File: config.mk
export PLATFORM = asap7
export DESIGN_NAME = rxpack
export DESIGN_NICKNAME = d
export VERILOG_FILES = /design/src/rtl/rxpack.sv
export SDC_FILE = /design/constraint.sdc
export NUM_CORES = 1
export LEC_CHECK = 0
export BUFFER_PORTS_ARGS = -buffer_cell BUFx3_ASAP7_75t_R
export CORE_MARGIN = 2.5
export CORE_UTILIZATION = 25
export CORNER = BC
export DETAILED_ROUTE_END_ITERATION = 12
export PLACE_DENSITY = 0.48
export SYNTH_ARGS = -nofsm -noshare
export SYNTH_HDL_FRONTEND = slang
export SYNTH_SLANG_ARGS = --single-unit
export TNS_END_PERCENT = 1
File: constraint.sdc
# times in ps, capacitances in fF
create_clock -name eth_clk_i -period 370 [get_ports eth_clk_i]
set_clock_uncertainty 10 [all_clocks]
set_input_delay 18.5 -clock eth_clk_i [delete_from_list [all_inputs] [get_ports eth_clk_i]]
set_output_delay 18.5 -clock eth_clk_i [all_outputs]
set_load 2 [all_outputs]
File: src/rtl/rxpack.sv
// rxpack: packs received frame bytes little-endian into 16-bit words (data from word 1, status in word 0).
// Optional feature macro RXPACK_RUNT_EN: frames under 60 bytes flag runt, skip rx_done_o and return to IDLE.
module rxpack #(
    parameter int unsigned MAXW = 1023
) (
    input  logic        eth_clk_i,
    input  logic        eth_rst_i,
    input  logic [7:0]  eth_rxd_i,
    input  logic        eth_rxv_i,
    input  logic        eth_sof_i,
    input  logic        eth_eof_i,
    input  logic        eth_err_i,
    input  logic        rx_ena_i,
    output logic [9:0]  eth_adr_o,
    output logic [15:0] eth_dat_o,
    output logic        eth_we_o,
    output logic        busy_o,
    output logic        rx_done_o,
    output logic [10:0] rx_len_o
);
    typedef enum logic [2:0] {
        S_IDLE  = 3'd0,
        S_RECV  = 3'd1,
        S_DRAIN = 3'd2,
        S_STAT  = 3'd3,
        S_DONE  = 3'd4
    } state_t;

    localparam logic [10:0] CNT_MAX = 11'(2 * MAXW);
    localparam logic [9:0]  ADR_MAX = 10'(MAXW);

    state_t      state_q, state_d;
    logic [9:0]  ptr_q, ptr_d;
    logic [10:0] cnt_q, cnt_d;
    logic [7:0]  held_q, held_d;
    logic        odd_q, odd_d, ovf_q, ovf_d, err_q, err_d;
    logic [9:0]  adr_q, adr_d;
    logic [15:0] dat_q, dat_d;
    logic        we_q, we_d, busy_q, busy_d, done_q, done_d;
    logic [10:0] len_q, len_d;
    logic        start_s, rcv_s, pend_s, data_we_s, stat_we_s, stat_vis_s, runt_s;
    logic [9:0]  wadr_s;
    logic [15:0] wdat_s, stat_word_s;

`ifdef RXPACK_RUNT_EN
    assign runt_s = (cnt_d < 11'd60);
`else
    assign runt_s = 1'b0;
`endif

    // Status word is on the outputs this cycle (data words never use address 0).
    assign stat_vis_s = (state_q == S_STAT) && we_q && (adr_q == 10'd0);

    // Byte acceptance, packing, overflow and end-of-frame drain decision.
    always_comb begin
        start_s   = (state_q == S_IDLE) && eth_sof_i && rx_ena_i;
        rcv_s     = start_s || (state_q == S_RECV);
        ptr_d     = start_s ? 10'd1 : ptr_q;
        cnt_d     = start_s ? 11'd0 : cnt_q;
        odd_d     = start_s ? 1'b0 : odd_q;
        ovf_d     = start_s ? 1'b0 : ovf_q;
        err_d     = start_s ? 1'b0 : err_q;
        held_d    = held_q;
        data_we_s = 1'b0;
        wdat_s    = 16'h0000;
        pend_s    = 1'b0;
        if (rcv_s && eth_rxv_i) begin
            if (cnt_d == CNT_MAX) begin
                ovf_d = 1'b1;
            end else if (!odd_d) begin
                held_d = eth_rxd_i;
                odd_d  = 1'b1;
                cnt_d  = cnt_d + 11'd1;
            end else begin
                data_we_s = 1'b1;
                wdat_s    = {eth_rxd_i, held_d};
                odd_d     = 1'b0;
                cnt_d     = cnt_d + 11'd1;
            end
        end else begin
            held_d = held_q;
        end
        if (rcv_s && eth_eof_i) begin
            err_d  = eth_err_i;
            pend_s = odd_d;
            if (odd_d) begin
                data_we_s = 1'b1;
                wdat_s    = {8'h00, held_d};
                odd_d     = 1'b0;
            end else begin
                data_we_s = data_we_s;
            end
        end else begin
            pend_s = 1'b0;
        end
        wadr_s = ptr_d;
        if (data_we_s && (ptr_d != ADR_MAX)) begin
            ptr_d = ptr_d + 10'd1;
        end else begin
            ptr_d = ptr_d;
        end
    end

    // Next-state logic.
    always_comb begin
        state_d = state_q;
        case (state_q)
            S_IDLE: begin
                if (start_s) begin
                    state_d = eth_eof_i ? (pend_s ? S_DRAIN : S_STAT) : S_RECV;
                end else begin
                    state_d = S_IDLE;
                end
            end
            S_RECV: begin
                if (eth_eof_i) begin
                    state_d = pend_s ? S_DRAIN : S_STAT;
                end else begin
                    state_d = S_RECV;
                end
            end
            S_DRAIN: state_d = S_STAT;
            S_STAT: begin
                // Bit 13 of the visible status word is the runt flag.
                if (stat_vis_s) begin
                    state_d = dat_q[13] ? S_IDLE : S_DONE;
                end else begin
                    state_d = S_STAT;
                end
            end
            S_DONE: begin
                if (rx_ena_i) begin
                    state_d = S_DONE;
                end else begin
                    state_d = S_IDLE;
                end
            end
            default: state_d = S_IDLE;
        endcase
    end

    // Output decode: status write waits one cycle if a data word occupies the bus.
    always_comb begin
        stat_we_s   = (state_d == S_STAT) && !data_we_s;
        stat_word_s = {err_d, ovf_d, runt_s, 2'b00, cnt_d};
        we_d        = data_we_s || stat_we_s;
        busy_d      = (state_d == S_RECV) || (state_d == S_DRAIN) || (state_d == S_STAT);
        if (stat_we_s) begin
            adr_d  = 10'd0;
            dat_d  = stat_word_s;
            len_d  = cnt_d;
            done_d = !runt_s;
        end else if (data_we_s) begin
            adr_d  = wadr_s;
            dat_d  = wdat_s;
            len_d  = len_q;
            done_d = 1'b0;
        end else begin
            adr_d  = (state_d == S_RECV) ? ptr_d : adr_q;
            dat_d  = dat_q;
            len_d  = len_q;
            done_d = 1'b0;
        end
    end

    // State register.
    always_ff @(posedge eth_clk_i or posedge eth_rst_i) begin
        if (eth_rst_i) begin
            state_q <= S_IDLE;
        end else begin
            state_q <= state_d;
        end
    end

    // Datapath and registered outputs.
    always_ff @(posedge eth_clk_i or posedge eth_rst_i) begin
        if (eth_rst_i) begin
            ptr_q  <= 10'd0;
            cnt_q  <= 11'd0;
            held_q <= 8'h00;
            odd_q  <= 1'b0;
            ovf_q  <= 1'b0;
            err_q  <= 1'b0;
            adr_q  <= 10'd0;
            dat_q  <= 16'h0000;
            we_q   <= 1'b0;
            busy_q <= 1'b0;
            done_q <= 1'b0;
            len_q  <= 11'd0;
        end else begin
            ptr_q  <= ptr_d;
            cnt_q  <= cnt_d;
            held_q <= held_d;
            odd_q  <= odd_d;
            ovf_q  <= ovf_d;
            err_q  <= err_d;
            adr_q  <= adr_d;
            dat_q  <= dat_d;
            we_q   <= we_d;
            busy_q <= busy_d;
            done_q <= done_d;
            len_q  <= len_d;
        end
    end

    assign eth_adr_o = adr_q;
    assign eth_dat_o = dat_q;
    assign eth_we_o  = we_q;
    assign busy_o    = busy_q;
    assign rx_done_o = done_q;
    assign rx_len_o  = len_q;
endmodule

File: asap7_excerpts/config.mk
# Excerpt of asap7/config.mk
# A value set with ?= is a default, which the design's own settings replace.
export DONT_USE_CELLS          = *x1p*_ASAP7* *xp*_ASAP7*
export DONT_USE_CELLS          += SDF* ICG*
export MIN_ROUTING_LAYER       ?= M2
export MIN_CLK_ROUTING_LAYER   ?= M4
export MAX_ROUTING_LAYER       ?= M7
File: asap7_excerpts/tech.lef
# Excerpt of asap7/lef/asap7_tech_1x_201209.lef
LAYER M2
  TYPE ROUTING ;
  DIRECTION HORIZONTAL ;
  WIDTH 0.018 ;
  PITCH 0.045 0.036 ;
END M2
LAYER M3
  TYPE ROUTING ;
  DIRECTION VERTICAL ;
  PITCH 0.036 ;
  WIDTH 0.018 ;
END M3
LAYER M4
  TYPE ROUTING ;
  DIRECTION HORIZONTAL ;
  PITCH 0.048 ;
  WIDTH 0.024 ;
END M4
LAYER M5
  TYPE ROUTING ;
  DIRECTION VERTICAL ;
  PITCH 0.048 ;
  WIDTH 0.024 ;
END M5
LAYER M6
  TYPE ROUTING ;
  DIRECTION HORIZONTAL ;
  PITCH 0.064 ;
  WIDTH 0.032 ;
END M6
LAYER M7
  TYPE ROUTING ;
  DIRECTION VERTICAL ;
  PITCH 0.064 ;
  WIDTH 0.032 ;
  TYPE ROUTING ;
  DIRECTION VERTICAL ;
END M7
# Excerpt of asap7/lef/asap7sc7p5t_28_R_1x_220121a.lef
SITE asap7sc7p5t
  CLASS CORE ;
  SIZE 0.054 BY 0.270 ;
END asap7sc7p5t
File: asap7_excerpts/setRC.tcl
# Excerpt of asap7/setRC.tcl
# Resistance in kohm and capacitance in fF, per um of wire. Final timing uses extracted values instead.
set_layer_rc -layer M2 -resistance 4.62311E-02 -capacitance 1.84542E-01
set_layer_rc -layer M3 -resistance 3.63251E-02 -capacitance 1.53955E-01
set_layer_rc -layer M4 -resistance 2.03083E-02 -capacitance 1.89434E-01
set_layer_rc -layer M5 -resistance 1.93005E-02 -capacitance 1.71593E-01
set_layer_rc -layer M6 -resistance 1.18619E-02 -capacitance 1.76146E-01
set_layer_rc -layer M7 -resistance 1.25311E-02 -capacitance 1.47030E-01
set_wire_rc -signal -resistance 3.23151E-02 -capacitance 1.73323E-01
set_wire_rc -clock -resistance 5.13971E-02 -capacitance 1.44549E-01
File: asap7_excerpts/cells.lib
/* Parts of the Liberty data used for synthesis and timing (excerpt, values as in the source). It
   holds, for a selection of cell families, the type with the most total area after synthesis of run
   1. It also covers part of the worst setup path after layout of run 1. Delay tables are given for
   some arcs of that path, cut to the rows and columns near its slews and loads. Where several
   tables fit an arc's edges, the slowest sets its delay; tables that set no delay on this path are
   left out. Units and nominal conditions, the same in each file, are given once. Everything else is
   left out. */
/* asap7/lib/NLDM/asap7sc7p5t_AO_RVT_FF_nldm_211120.lib.gz */
library (asap7sc7p5t_AO_RVT_FF_nldm_211120) {
  delay_model : table_lookup;
  capacitive_load_unit (1,ff);
  leakage_power_unit : "1pW";
  time_unit : "1ps";
  voltage_unit : "1V";
  nom_temperature : 0;
  nom_voltage : 0.77;
  operating_conditions (PVT_0P77V_0C) {
    process : 1;
    temperature : 0;
    voltage : 0.77;
  }
  lu_table_template (delay_template_7x7_x1) {
    variable_1 : input_net_transition;
    variable_2 : total_output_net_capacitance;
  }
  cell (AO21x1_ASAP7_75t_R) {
    area : 0.08748;
    leakage_power () {
      value : 82.0151;
    }
    pin (Y) {
      direction : output;
      function : "(A1 * A2) + (B)";
    }
    pin (A1) {
      direction : input;
      capacitance : 0.620008;
    }
    pin (A2) {
      direction : input;
      capacitance : 0.634173;
    }
    pin (B) {
      direction : input;
      capacitance : 0.634463;
    }
  }
  cell (AO222x2_ASAP7_75t_R) {
    area : 0.17496;
    pin (Y) {
      direction : output;
      function : "(A1 * A2) + (B1 * B2) + (C1 * C2)";
      timing () {
        related_pin : "B1";
        timing_sense : positive_unate;
        timing_type : combinational;
        when : "(A1 * !A2 * B2 * !C1 * !C2)";
        cell_rise (delay_template_7x7_x1) {
          index_1 ("10, 20, 40");
          index_2 ("1.44, 2.88");
          values ( \
            "20.4051, 23.1771", \
            "23.4655, 26.2288", \
            "28.305, 31.1031" \
          );
        }
      }
    }
    pin (A1) {
      direction : input;
      capacitance : 0.612009;
    }
    pin (A2) {
      direction : input;
      capacitance : 0.577875;
    }
    pin (B1) {
      direction : input;
      capacitance : 0.608173;
    }
    pin (B2) {
      direction : input;
      capacitance : 0.561761;
    }
    pin (C1) {
      direction : input;
      capacitance : 0.652363;
    }
    pin (C2) {
      direction : input;
      capacitance : 0.609353;
    }
  }
}
/* asap7/lib/NLDM/asap7sc7p5t_INVBUF_RVT_FF_nldm_220122.lib.gz */
library (asap7sc7p5t_INVBUF_RVT_FF_nldm_211120) {
  lu_table_template (delay_template_7x7_x1) {
    variable_1 : input_net_transition;
    variable_2 : total_output_net_capacitance;
  }
  cell (INVx1_ASAP7_75t_R) {
    area : 0.04374;
    leakage_power () {
      value : 32.6162;
    }
    pin (Y) {
      direction : output;
      function : "!A";
    }
    pin (A) {
      direction : input;
      capacitance : 0.683716;
    }
  }
  cell (INVx5_ASAP7_75t_R) {
    area : 0.10206;
    pin (Y) {
      direction : output;
      function : "!A";
      timing () {
        related_pin : "A";
        timing_sense : negative_unate;
        timing_type : combinational;
        cell_rise (delay_template_7x7_x1) {
          index_1 ("20, 40");
          index_2 ("2.88, 5.76, 11.52");
          values ( \
            "7.76345, 10.3755, 14.3689", \
            "10.2751, 13.7184, 19.1328" \
          );
        }
      }
    }
    pin (A) {
      direction : input;
      capacitance : 3.22842;
    }
  }
}
/* asap7/lib/NLDM/asap7sc7p5t_OA_RVT_FF_nldm_211120.lib.gz */
library (asap7sc7p5t_OA_RVT_FF_nldm_211120) {
  cell (OAI22x1_ASAP7_75t_R) {
    area : 0.1458;
    leakage_power () {
      value : 120.078;
    }
    pin (Y) {
      direction : output;
      function : "(!A1 * !A2) + (!B1 * !B2)";
    }
    pin (A1) {
      direction : input;
      capacitance : 1.19764;
    }
    pin (A2) {
      direction : input;
      capacitance : 1.33519;
    }
    pin (B1) {
      direction : input;
      capacitance : 1.10439;
    }
    pin (B2) {
      direction : input;
      capacitance : 1.24926;
    }
  }
}
/* asap7/lib/NLDM/asap7sc7p5t_SIMPLE_RVT_FF_nldm_211120.lib.gz */
library (asap7sc7p5t_SIMPLE_RVT_FF_nldm_250407) {
  lu_table_template (delay_template_7x7) {
    variable_1 : input_net_transition;
    variable_2 : total_output_net_capacitance;
  }
  cell (AND5x2_ASAP7_75t_R) {
    area : 0.2916;
    pin (Y) {
      direction : output;
      function : "(A * B * C * D * E)";
      timing () {
        related_pin : "C";
        timing_sense : positive_unate;
        timing_type : combinational;
        cell_fall (delay_template_7x7) {
          index_1 ("40, 80");
          index_2 ("11.52, 23.04");
          values ( \
            "42.2401, 55.7999", \
            "51.0818, 64.7348" \
          );
        }
      }
    }
    pin (A) {
      direction : input;
      capacitance : 1.08663;
    }
    pin (B) {
      direction : input;
      capacitance : 1.0386;
    }
    pin (C) {
      direction : input;
      capacitance : 1.07039;
    }
    pin (D) {
      direction : input;
      capacitance : 1.03709;
    }
    pin (E) {
      direction : input;
      capacitance : 1.02537;
    }
  }
  cell (MAJx2_ASAP7_75t_R) {
    area : 0.13122;
    pin (Y) {
      direction : output;
      function : "(A * B) + (A * C) + (B * C)";
      timing () {
        related_pin : "A";
        timing_sense : positive_unate;
        timing_type : combinational;
        when : "(!B * C)";
        cell_rise (delay_template_7x7) {
          index_1 ("20, 40");
          index_2 ("5.76, 11.52, 23.04");
          values ( \
            "28.0703, 36.075, 51.4439", \
            "32.314, 40.3985, 55.8036" \
          );
        }
      }
    }
    pin (A) {
      direction : input;
      capacitance : 0.660089;
    }
    pin (B) {
      direction : input;
      capacitance : 1.2507;
    }
    pin (C) {
      direction : input;
      capacitance : 1.07706;
    }
  }
  cell (NAND2x2_ASAP7_75t_R) {
    area : 0.1458;
    pin (Y) {
      direction : output;
      function : "(!A) + (!B)";
      timing () {
        related_pin : "B";
        timing_sense : negative_unate;
        timing_type : combinational;
        cell_fall (delay_template_7x7) {
          index_1 ("40, 80");
          index_2 ("5.76, 11.52");
          values ( \
            "17.5801, 25.558", \
            "21.7986, 32.4248" \
          );
        }
      }
    }
    pin (A) {
      direction : input;
      capacitance : 2.09909;
    }
    pin (B) {
      direction : input;
      capacitance : 2.22176;
    }
  }
  cell (NOR2x1_ASAP7_75t_R) {
    area : 0.08748;
    cell_leakage_power : 45.8729;
    leakage_power () {
      value : 45.8729;
    }
    pin (Y) {
      direction : output;
      function : "(!A * !B)";
    }
    pin (A) {
      direction : input;
      capacitance : 1.08944;
    }
    pin (B) {
      direction : input;
      capacitance : 1.10419;
    }
  }
  cell (OR5x1_ASAP7_75t_R) {
    area : 0.11664;
    pin (Y) {
      direction : output;
      function : "(A) + (B) + (C) + (D) + (E)";
      timing () {
        related_pin : "C";
        timing_sense : positive_unate;
        timing_type : combinational;
        cell_fall (delay_template_7x7) {
          index_1 ("40, 80, 160");
          index_2 ("2.88, 5.76");
          values ( \
            "44.1566, 52.6885", \
            "49.3429, 58.0988", \
            "57.9426, 66.8773" \
          );
        }
      }
    }
    pin (A) {
      direction : input;
      capacitance : 0.56734;
    }
    pin (B) {
      direction : input;
      capacitance : 0.522478;
    }
    pin (C) {
      direction : input;
      capacitance : 0.520474;
    }
    pin (D) {
      direction : input;
      capacitance : 0.52088;
    }
    pin (E) {
      direction : input;
      capacitance : 0.561649;
    }
  }
}
/* asap7/lib/NLDM/asap7sc7p5t_SEQ_RVT_FF_nldm_220123.lib */
library (asap7sc7p5t_SEQ_RVT_FF_nldm_220123) {
  lu_table_template (delay_template_7x7) {
    variable_1 : input_net_transition;
    variable_2 : total_output_net_capacitance;
  }
  cell (DFFASRHQNx1_ASAP7_75t_R) {
    area : 0.37908;
    leakage_power () {
      value : 190.671;
    }
    pin (QN) {
      direction : output;
      function : "IQN";
      timing () {
        related_pin : "CLK";
        timing_sense : non_unate;
        timing_type : rising_edge;
        cell_fall (delay_template_7x7) {
          index_1 ("10, 20");
          index_2 ("2.88, 5.76, 11.52, 23.04");
          values ( \
            "48.2945, 57.9249, 73.4601, 101.169", \
            "51.0991, 60.73, 76.2625, 103.966" \
          );
        }
      }
    }
    pin (CLK) {
      direction : input;
      capacitance : 0.503152;
    }
    pin (D) {
      direction : input;
      capacitance : 0.623429;
    }
    pin (RESETN) {
      direction : input;
      capacitance : 0.802909;
    }
    pin (SETN) {
      direction : input;
      capacitance : 1.16446;
    }
    ff (IQN,IQNN) {
      clear : "!SETN";
      clocked_on : "CLK";
      next_state : "!D";
      preset : "!RESETN";
    }
  }
}
### The excerpt's cells in the synthesized netlist of run 1

Instances and area:

| cell type | count | area of all instances (um^2) |
|---|---|---|
| DFFASRHQNx1 | 75 | 28.431 |
| AO21x1 | 39 | 3.412 |
| INVx1 | 62 | 2.712 |
| NOR2x1 | 21 | 1.837 |
| OAI22x1 | 12 | 1.750 |
| AND5x2 | 2 | 0.583 |
| AO222x2 | 3 | 0.525 |
| OR5x1 | 4 | 0.467 |
| MAJx2 | 2 | 0.262 |
| NAND2x2 | 1 | 0.146 |
| INVx5 | 1 | 0.102 |
| types not in the excerpt (32) | 154 | 17.569 |
| all cells | 376 | 57.795 |

### Slew, load and delay along the final worst setup path of run 1

Loads are pin plus wire capacitance. Wire resistance can move a delay away from a plain table lookup.

| launch | value |
|---|---|
| path kind | register to register |
| clock arrival at the launching flip-flop | 47.7 ps |

Arc by arc:

| cell type | timing arc | edges | wire delay to the input (ps) | input transition (ps) | fanout | load (fF) | arc delay (ps) | output arrival (ps) |
|---|---|---|---|---|---|---|---|---|
| DFFASRHQNx1 | CLK -> QN | rise -> fall | 0.0 | 18.1 | 7 | 6.96 | 63.0 | 110.7 |
| AND5x2 | C -> Y | fall -> fall | 0.5 | 48.0 | 15 | 15.76 | 46.5 | 157.7 |
| OR5x1 | C -> Y | fall -> fall | 4.8 | 49.4 | 6 | 5.72 | 53.4 | 215.8 |
| OAI21x1 | A1 -> Y | fall -> rise | 0.8 | 38.1 | 4 | 3.56 | 24.6 | 241.3 |
| MAJx2 | A -> Y | rise -> rise | 0.1 | 32.4 | 13 | 13.50 | 39.7 | 281.1 |
| NAND2x2 | B -> Y | rise -> fall | 3.9 | 48.8 | 8 | 9.39 | 23.2 | 308.2 |
| INVx5 | A -> Y | fall -> rise | 1.7 | 35.5 | 9 | 9.66 | 15.6 | 325.4 |
| AO222x2 | B1 -> Y | rise -> rise | 2.2 | 23.5 | 1 | 0.70 | 22.9 | 350.5 |

| at the end point | value |
|---|---|
| arrival time | 350.6 ps |
| required time | 394.6 ps |
| path slack | 44.1 ps |

==> impl_metrics.toml, run 1 <==
[setup_path]
reg2reg_depth = 7
required_ps = 395
max_stage_delay_ps = 63
slowest_stage = "DFFASRHQNx1"
cp.arrival_ps = 351
crit_path_start_kind = "flip-flop"
end_kind = "flip-flop"
path_cells = "AND5x2, OR5x1, OAI21x1, MAJx2, NAND2x2, INVx5, AO222x2"
path_max_fanout = 15
cp.buffers_inverters = 1
criticalPathCategory = "reg -> reg"
critPathTopFamily = "simple AND/OR/NAND/NOR gates"
crit_cells = 7

[place]
io_buffers = 54
place_inst = 598
place_congestion = 0.546
dp_hpwl_um = 1070

[routing]
first_pass_iters = 3
via_per_inst = 6.54
wirelength_um = 1470
antenna_left = 0
drc = 0
wire_per_inst_um = 2.25
drt-initial-drc-count = 87
vias = 4264

[yosys]
syn_area_um2 = 57.8
netlist-cell-type-count = 43
ys_seq_area_share_pct = 49.2
syn_area_per_cell_um2 = 0.154
synth_ff_type = "DFFASRHQNx1"
synth.top_cell.area_share_pct = 49.2
ys_warn_count = 1
yosysMostFrequentCell = "DFFASRHQNx1"
syn_inst = 376
ys_seq_elements = 75
async_flop_share_pct = 100
synthTopCellsByCount = "75 x DFFASRHQNx1, 62 x INVx1, 39 x AO21x1"
yosys.area.top_type = "DFFASRHQNx1"
synthTopCellsByArea = "DFFASRHQNx1 49%, AO21x1 5.9%, INVx1 4.7%"

[floorplan]
start_util_pct = 25.7
core_um2 = 225
die_width_um = 20.2
ios = 55
die_h_um = 20.2
dieArea_um2 = 408
rows = 55

[layout]
final_cells = 652
nNetsFinal = 552
area_growth_pct = 24.7
antenna_cells = 0
drive_above_1_share_pct = 31.9

[clock_network]
cts_root_buf = "BUFx4"
postCtsSetupBuffers = 0
cts_resized = 0
clock_path_buffers = 2
cts_sinks = 75
clk_pin_slew_ps = 18
cts_tree = "built"
htree_levels = 3
clock_latency_ps = 48
cts_made_buffers = 9

[grt]
overflow = 0
grt_max_degree = 49
grt_first_pass_wirelength_um = 2200
grtUsageTotal_pct = 4.32
grt_pass1_vias = 3864

[timing]
hold_viol = 1
tns_ps = 0
relSlewSlack_pct = 40.2
max_freq_mhz = 3070
fin_crit_ps = 326
drv_slew = 0
rsz0062_at_grt = "no"
holdWs_ps = -1.01
worst_pin_slew_ps = 191
setup_viol = 0
finalCritPeriodShare_pct = 88.1

[worst_hold_path]
worstHoldPathType = "in -> async"

[outcome]
status = "finished with violations"
violations = "negative hold slack"

[job]
maxCapViolations = 0

[power_and_ir_drop]
power.density_nw_per_um2 = 24000
irDropWorstVdd_mv = 5.15
design_power_total_mw = 1.73
leakage_nw = 32.4
logic make-up after synthesis:
group           share of synthesized area (%)
compound gates                           21.7
simple gates                             16.8
fa+ha+maj                               0.454
other cells                            0.0757
buf+inv                                  8.15
xor+xnor                                 3.66
flops                                    49.2
report_power, final:
part           internal (mW)  switching (mW)
clock                  0.125           0.112
sequential             0.464           0.116
combinational          0.418           0.493
total                   1.01           0.722
cell type report:
cell class,instances,area [µm²]
Fill cell,1050,152
Sequential cell,75,28.4
Multi-Input combinational cell,218,24.6
Timing Repair Buffer,94,7.67
Tie cell,75,3.28
Tap cell,110,3.21
Inverter,64,2.89
Clock buffer,14,1.81
Clock inverter,2,0.175
sequential cells by signal, indices dropped and copies added (netlist names), 3 cells and up:
name and cells:
held_q 8, eth_dat_o 16, rx_len_o 11, eth_adr_o 10
cnt_q 11, ptr_q 10, state_q 3
per-stage QoR:
stage | utilization [%] | worst slack, ps | area (µm²)
after floorplan | - | 119 | 61.0
after global placement | 30.0 | 58.1 | 67.3
after detailed placement | 30.0 | 51.5 | 67.3
after CTS | 32.1 | 48.5 | 72.0
after global routing | 32.1 | 34.3 | 72.1
final | 32.1 | 44.1 | 72.1
routing by layer:
metal  track usage (%)  routed length (µm)  up-vias
M1                   -                   -     1539
M2                9.35                 573     2440
M3                8.23                 687      244
M4                2.12                 140       41
M5                1.44                  64        0
M6                   0                   0        0
M7                   0                   0        -
worst register-to-register path, stage delays in order, from the launching register on:
cell         delay [ps]
DFFASRHQNx1          63
AND5x2               47
OR5x1                58
OAI21x1              25
MAJx2                40
NAND2x2              27
INVx5                17
AO222x2              25
worst paths after layout:
path                             from            end  slack [ps]
max                        state_q[2]  eth_dat_o[15]          44
min                         eth_rst_i      held_q[5]          -1
max reg2reg                state_q[2]  eth_dat_o[15]          44
min reg2reg                     ovf_q          ovf_q          28
max in group asynchronous   eth_rst_i          err_q         239
min in group eth_clk_i      eth_eof_i          odd_q           2
layout by cell type (no fill, tap or decap), types with 3 or more instances in the layout:
master / Yosys / layout
AND2x2: 6 / 6
AND3x1: 9 / 9
AND4x1: 4 / 4
AO21x1: 39 / 39
AO21x2: 3 / 3
AO222x2: 3 / 3
AOI221x1: 6 / 6
AOI22x1: 6 / 6
BUFx2: 8 / 39
BUFx3: 3 / 56
BUFx4: 0 / 9
DFFASRHQNx1: 75 / 75
INVx1: 62 / 61
NAND2x1: 6 / 6
NOR2x1: 21 / 21
OA211x2: 6 / 6
OA21x2: 10 / 10
OA22x2: 3 / 3
OAI21x1: 13 / 13
OAI22x1: 12 / 12
OR2x2: 9 / 9
OR3x1: 15 / 15
OR4x1: 14 / 14
OR5x1: 4 / 4
TIEHIx1: 1 / 75
XNOR2x2: 7 / 7
XOR2x2: 4 / 4
timing repair:
action / CTS / global route
endpoints found under the setup margin: 0 / 0
endpoints found under the hold margin: 33 / 1
hold buffers: 37 / 1
No activity file was read; power rests on OpenSTA's default activity.
==> run 2: changes to the inputs <==
--- a/config.mk
+++ b/config.mk
@@ -7,10 +7,10 @@
 export LEC_CHECK = 0
 export BUFFER_PORTS_ARGS = -buffer_cell BUFx3_ASAP7_75t_R
 export CORE_MARGIN = 2.5
-export CORE_UTILIZATION = 25
+export CORE_UTILIZATION = 63
 export CORNER = BC
 export DETAILED_ROUTE_END_ITERATION = 12
-export PLACE_DENSITY = 0.48
+export PLACE_DENSITY = 0.92
 export SYNTH_ARGS = -nofsm -noshare
 export SYNTH_HDL_FRONTEND = slang
 export SYNTH_SLANG_ARGS = --single-unit
==> run 2 against run 1 <==
Effect of this change:
- the run now ends clean
- critical path type unchanged
- sequential cell count unchanged
- sequential power about the same
- worst hold slack improved by 3.6 ps
- die area decreased by 48%
- cell count decreased by 6.4%
- largest cell class unchanged
- register-to-register slack improved by 3 ps
- first-iteration DRC count increased by 54%
- largest power group unchanged
==> impl_metrics.toml, run 2 (synthesis gave the netlist of run 1 again) <==
[routing]
drt-initial-drc-count = 134
antenna_left = 0
m4WireLength_um = 204
wl_m2_um = 416
drc = 0
via_per_inst = 7.18
wire_per_inst_um = 2.15
first_pass_iters = 4
wirelength_um = 1310
routed-wl-m3_um = 643
vias = 4377

[timing]
rsz0062_at_grt = "no"
fin_crit_ps = 323
relSlewSlack_pct = 22.6
timing.final.ws_setup_ps = 47.5
hold_viol = 0
drv_slew = 0
tns_ps = 0
finalCritPeriodShare_pct = 87.2
setup_viol = 0
max_freq_mhz = 3100
worst_pin_slew_ps = 248

[setup_path]
criticalPathCategory = "reg -> reg"
crit_path_start_kind = "flip-flop"
max_stage_delay_ps = 66
slowest_stage = "DFFASRHQNx1"
path_max_fanout = 15
required_ps = 396
end_kind = "flip-flop"
cp.arrival_ps = 348
path_cells = "AND5x2, OR5x1, OAI21x1, MAJx2, NAND2x2, INVx5, AO222x2"

[grt]
grtUsageTotal_pct = 7.32
grt_pass1_vias = 3832
grt_first_pass_wirelength_um = 2000
grt_max_degree = 76
overflow = 0

[layout]
area_growth_pct = 21.3
final.fill_count = 369
largest_register_ffs = 16
layout_common_cells = "75 x DFFASRHQNx1, 75 x TIEHIx1, 61 x INVx1, 55 x BUFx3, 50 x BUFx2"
antenna_cells = 0
drive_above_1_share_pct = 31.9
nNetsFinal = 552

[clock_network]
clock_path_buffers = 2
cts_root_buf = "BUFx2"
htree_levels = 3
cts_made_buffers = 9
cts_tree = "built"
cts_resized = 0
clock_latency_ps = 48
cts_sinks = 75
postCtsSetupBuffers = 0
cts_hold_buffers = 35
clk_pin_slew_ps = 28

[floorplan]
ios = 55
die_h_um = 14.6
die_width_um = 14.6
core_um2 = 87.2
rows = 34
dieArea_um2 = 213
start_util_pct = 66.2

[power_and_ir_drop]
combPwrFrac_pct = 55.2
switching_share_pct = 44.0
power_frac_seq_pct = 35.0
p_int_mw = 0.932
clockPowerShare_pct = 9.8
power.density_nw_per_um2 = 23700
switchingPower_mw = 0.731
irDropWorstVdd_mv = 7.60
leakage_nw = 31.5

[place]
place_congestion = 0.577
post-place-ws_ps = 59.9
io_buffers = 54
dp_hpwl_um = 944

[worst_hold_path]
worstHoldPathType = "in -> reg"

[outcome]
status = "finished, final reports clean"

[job]
maxCapViolations = 0
==> run 2: changes by cell type in the layout (fill, tap and decap cells not counted), sizes merged <==
cell,delta
INV,+3
BUF,-3
==> run 2: per-layer routing <==
layer / GRT usage [%] / vias up / part of all wire [%]
M7: 0 / - / 0
M6: 0 / 0 / 0
M5: 2.15 / 3 / 3.7
M4: 2.48 / 47 / 16
M3: 14.5 / 434 / 49
M2: 16.5 / 2354 / 32
M1: - / 1539 / -
==> run 2: final cells by class <==
type                            instances  area, µm²  area share (%)
Sequential cell                        75       28.4            40.6
Tap cell                               68       1.98            2.83
Tie cell                               75       3.28            4.68
Timing Repair Buffer                   94       7.65            10.9
Clock buffer                           11      0.802            1.14
Multi-Input combinational cell        218       24.6            35.1
Clock inverter                          5      0.452           0.645
Inverter                               64       2.89            4.12
==> run 2: power by group through the flow <==
stage	clock network [mW]	logic, mW	registers, mW
2_1_floorplan	0	0.752	0.566
3_3_place_gp	0	0.868	0.585
3_5_place_dp	0	0.878	0.589
4_1_cts	0.163	0.910	0.579
5_1_grt	0.173	0.955	0.588
6_report	0.163	0.918	0.582
==> run 2: final timing paths <==
path / from / slack, ps / depth (start not counted) / endpoint
min reg2reg: ovf_q / 27 / 1 / ovf_q
max in group asynchronous: eth_rst_i / 287 / 2 / cnt_q[8]
min: eth_eof_i / 3 / 5 / odd_q
min in group asynchronous: eth_rst_i / 6 / 2 / held_q[0]
max reg2reg: state_q[2] / 47 / 7 / eth_dat_o[14]
max: state_q[2] / 47 / 7 / eth_dat_o[14]
==> run 2: critical path, delay by kind of cell, from the launching register on <==
kind / cells / cell delay, ps
buffers and inverters: 1 / 14
adder cells (fa/ha/maj): 1 / 39
flip-flops: 1 / 66
AND/OR/NAND/NOR: 3 / 123
AO/OA/AOI/OAI: 2 / 48
==> run 2: stage by stage <==
| stage | hold slack (ps) | instances | total power, mW | area, µm² | utilization (%) |
|---|---|---|---|---|---|
| floorplan | 11.4 | 450 | 1.32 | 61.0 | - |
| global placement | 24.4 | 555 | 1.45 | 66.0 | 75.7 |
| detailed placement | 24.6 | 555 | 1.47 | 66.0 | 75.7 |
| CTS | 0.159 | 606 | 1.65 | 69.8 | 80.0 |
| global route | 1.13 | 610 | 1.72 | 70.1 | 80.3 |
| finish | 2.61 | 610 | 1.66 | 70.1 | 80.3 |
==> run 3: changes to the inputs <==
--- a/config.mk
+++ b/config.mk
@@ -10,7 +10,9 @@
 export CORE_UTILIZATION = 63
 export CORNER = BC
 export DETAILED_ROUTE_END_ITERATION = 12
+export HOLD_SLACK_MARGIN = 10.0
 export PLACE_DENSITY = 0.92
+export REMOVE_ABC_BUFFERS = 1
 export SYNTH_ARGS = -nofsm -noshare
 export SYNTH_HDL_FRONTEND = slang
 export SYNTH_SLANG_ARGS = --single-unit
==> run 3 against run 2 <==
Effect of this change:
- routed wire length is 8.3% higher
- cell area is 1.7% higher
- via count is 4.0% higher
- fmax is 1.4% higher
- sequential cell count stayed put
- clock-buffer cell count is 1 higher
- worst hold slack better by 9.9 ps
- register-to-register slack better by 4 ps
- utilization is 1.4 points higher
- first-iteration DRC count is 13% higher
- sequential power is 0.7% higher
- power is 3.9% higher
- critical endpoint unchanged
==> impl_metrics.toml, run 3 (synthesis gave the netlist of run 1 again) <==
[place]
place_congestion = 0.587
dp_hpwl_um = 922
place_inst = 555
io_buffers = 54

[job]
maxCapViolations = 0

[clock_network]
cts_root_buf = "BUFx2"
cts_made_buffers = 9
clock_path_buffers = 2
cts_resized = 0
cts_sinks = 75
htree_levels = 3
clk_pin_slew_ps = 33
cts_tree = "built"
clock_latency_ps = 49

[power_and_ir_drop]
leakage_nw = 32.6
irDropWorstVdd_mv = 7.46
power.density_nw_per_um2 = 24200
design_power_total_mw = 1.73

[setup_path]
path_cells = "AND5x2, OR5x1, OAI21x1, MAJx2, NAND2x2, INVx5, AO222x2"
slowest_stage = "DFFASRHQNx1"
end_kind = "flip-flop"
crit_path_start_kind = "flip-flop"
critPathTopFamily = "simple AND/OR/NAND/NOR gates"
path_max_fanout = 13
criticalPathCategory = "reg -> reg"
cp.buffers_inverters = 1
max_stage_delay_ps = 67
required_ps = 396
cp.arrival_ps = 344

[grt]
grtUsageTotal_pct = 7.94
grt_first_pass_wirelength_um = 2170
overflow = 0
grt_max_degree = 76
grt_pass1_vias = 4091

[timing]
rsz0062_at_grt = "no"
hold_viol = 0
setup_viol = 0
tns_ps = 0
worst_pin_slew_ps = 238
finalCritPeriodShare_pct = 86.0
max_freq_mhz = 3140
relSlewSlack_pct = 25.6
fin_crit_ps = 318
drv_slew = 0

[routing]
vias = 4550
via_per_inst = 7.34
drc = 0
wirelength_um = 1420
dr.max_layer_used = "M6"
routed-wl-m3_um = 716
antenna_left = 0
m4WireLength_um = 217
wl_m2_um = 408
drt-initial-drc-count = 151
first_pass_iters = 4
wire_per_inst_um = 2.29

[floorplan]
start_util_pct = 66.2
ios = 55
die_width_um = 14.6
rows = 34
dieArea_um2 = 213
die_h_um = 14.6
core_um2 = 87.2

[layout]
antenna_cells = 0
drive_above_1_share_pct = 33.2
layout_common_cells = "75 x DFFASRHQNx1, 75 x TIEHIx1, 61 x INVx1, 58 x BUFx2, 54 x BUFx3"
nNetsFinal = 562
final_cells = 620
final.fill_count = 330
area_growth_pct = 23.4
ff_latch_area_um2 = 28.4
multi_input_area_um2 = 24.6
largest_register_ffs = 16

[outcome]
status = "finished, final reports clean"

[worst_hold_path]
worstHoldPathType = "in -> reg"
[run 3: changes by cell type in the layout (fill, tap and decap cells not counted), sizes merged]
cell and delta:
BUF +11, INV -1
[run 3: routing by layer]
metal | up-vias | track usage, %
M1 | 1561 | -
M2 | 2413 | 16.6
M3 | 498 | 16.5
M4 | 76 | 2.45
M5 | 2 | 3.04
M6 | 0 | 0
M7 | - | 0
[run 3: report_power, final]
part           internal (mW)  switching (mW)
registers              0.464           0.122
clock network         0.0946           0.114
logic                  0.425           0.507
total                  0.983           0.744
[run 3: final timing paths]
check	end	from	cells after the start	slack (ps)
setup / recovery	eth_dat_o[14]	state_q[2]	7	52
hold / removal	eth_dat_o[9]	eth_rxd_i[1]	5	13
setup reg to reg	eth_dat_o[14]	state_q[2]	7	52
hold reg to reg	eth_dat_o[1]	eth_dat_o[1]	1	29
max in group asynchronous	cnt_q[6]	eth_rst_i	2	288
min in group asynchronous	eth_dat_o[0]	eth_rst_i	2	13
[run 3: final cells by class]
class	count	share of cell area [%]
clock buffer	12	1.90
clock inverter	4	0.470
inverter	64	4.05
multi-input combinational	218	34.5
sequential	75	39.9
tap	68	2.78
tie	75	4.60
timing repair buffer	104	11.8
[run 3: per-stage QoR]
step	utilization, %	area (µm²)	worst slack, ps	hold WS, ps
detailed placement	75.7	66.1	64.1	25.2
finish	81.8	71.3	52.0	12.5
CTS	81.6	71.2	58.6	10.5
global route	81.8	71.3	45.1	10.8
global placement	75.7	66.1	70.0	24.7
floorplan	-	59.2	63.7	11.4
[run 3: timing repair]
item | CTS | global route
hold buffers | 47 | 2
endpoints found under the hold margin | 31 | 2
setup buffers | 0 | 0
[run 3: tightest hold or removal path, stage by stage]
cell and delay (ps):
BUFx2 10, BUFx2 12, BUFx3 11, BUFx2 14, AO222x2 21
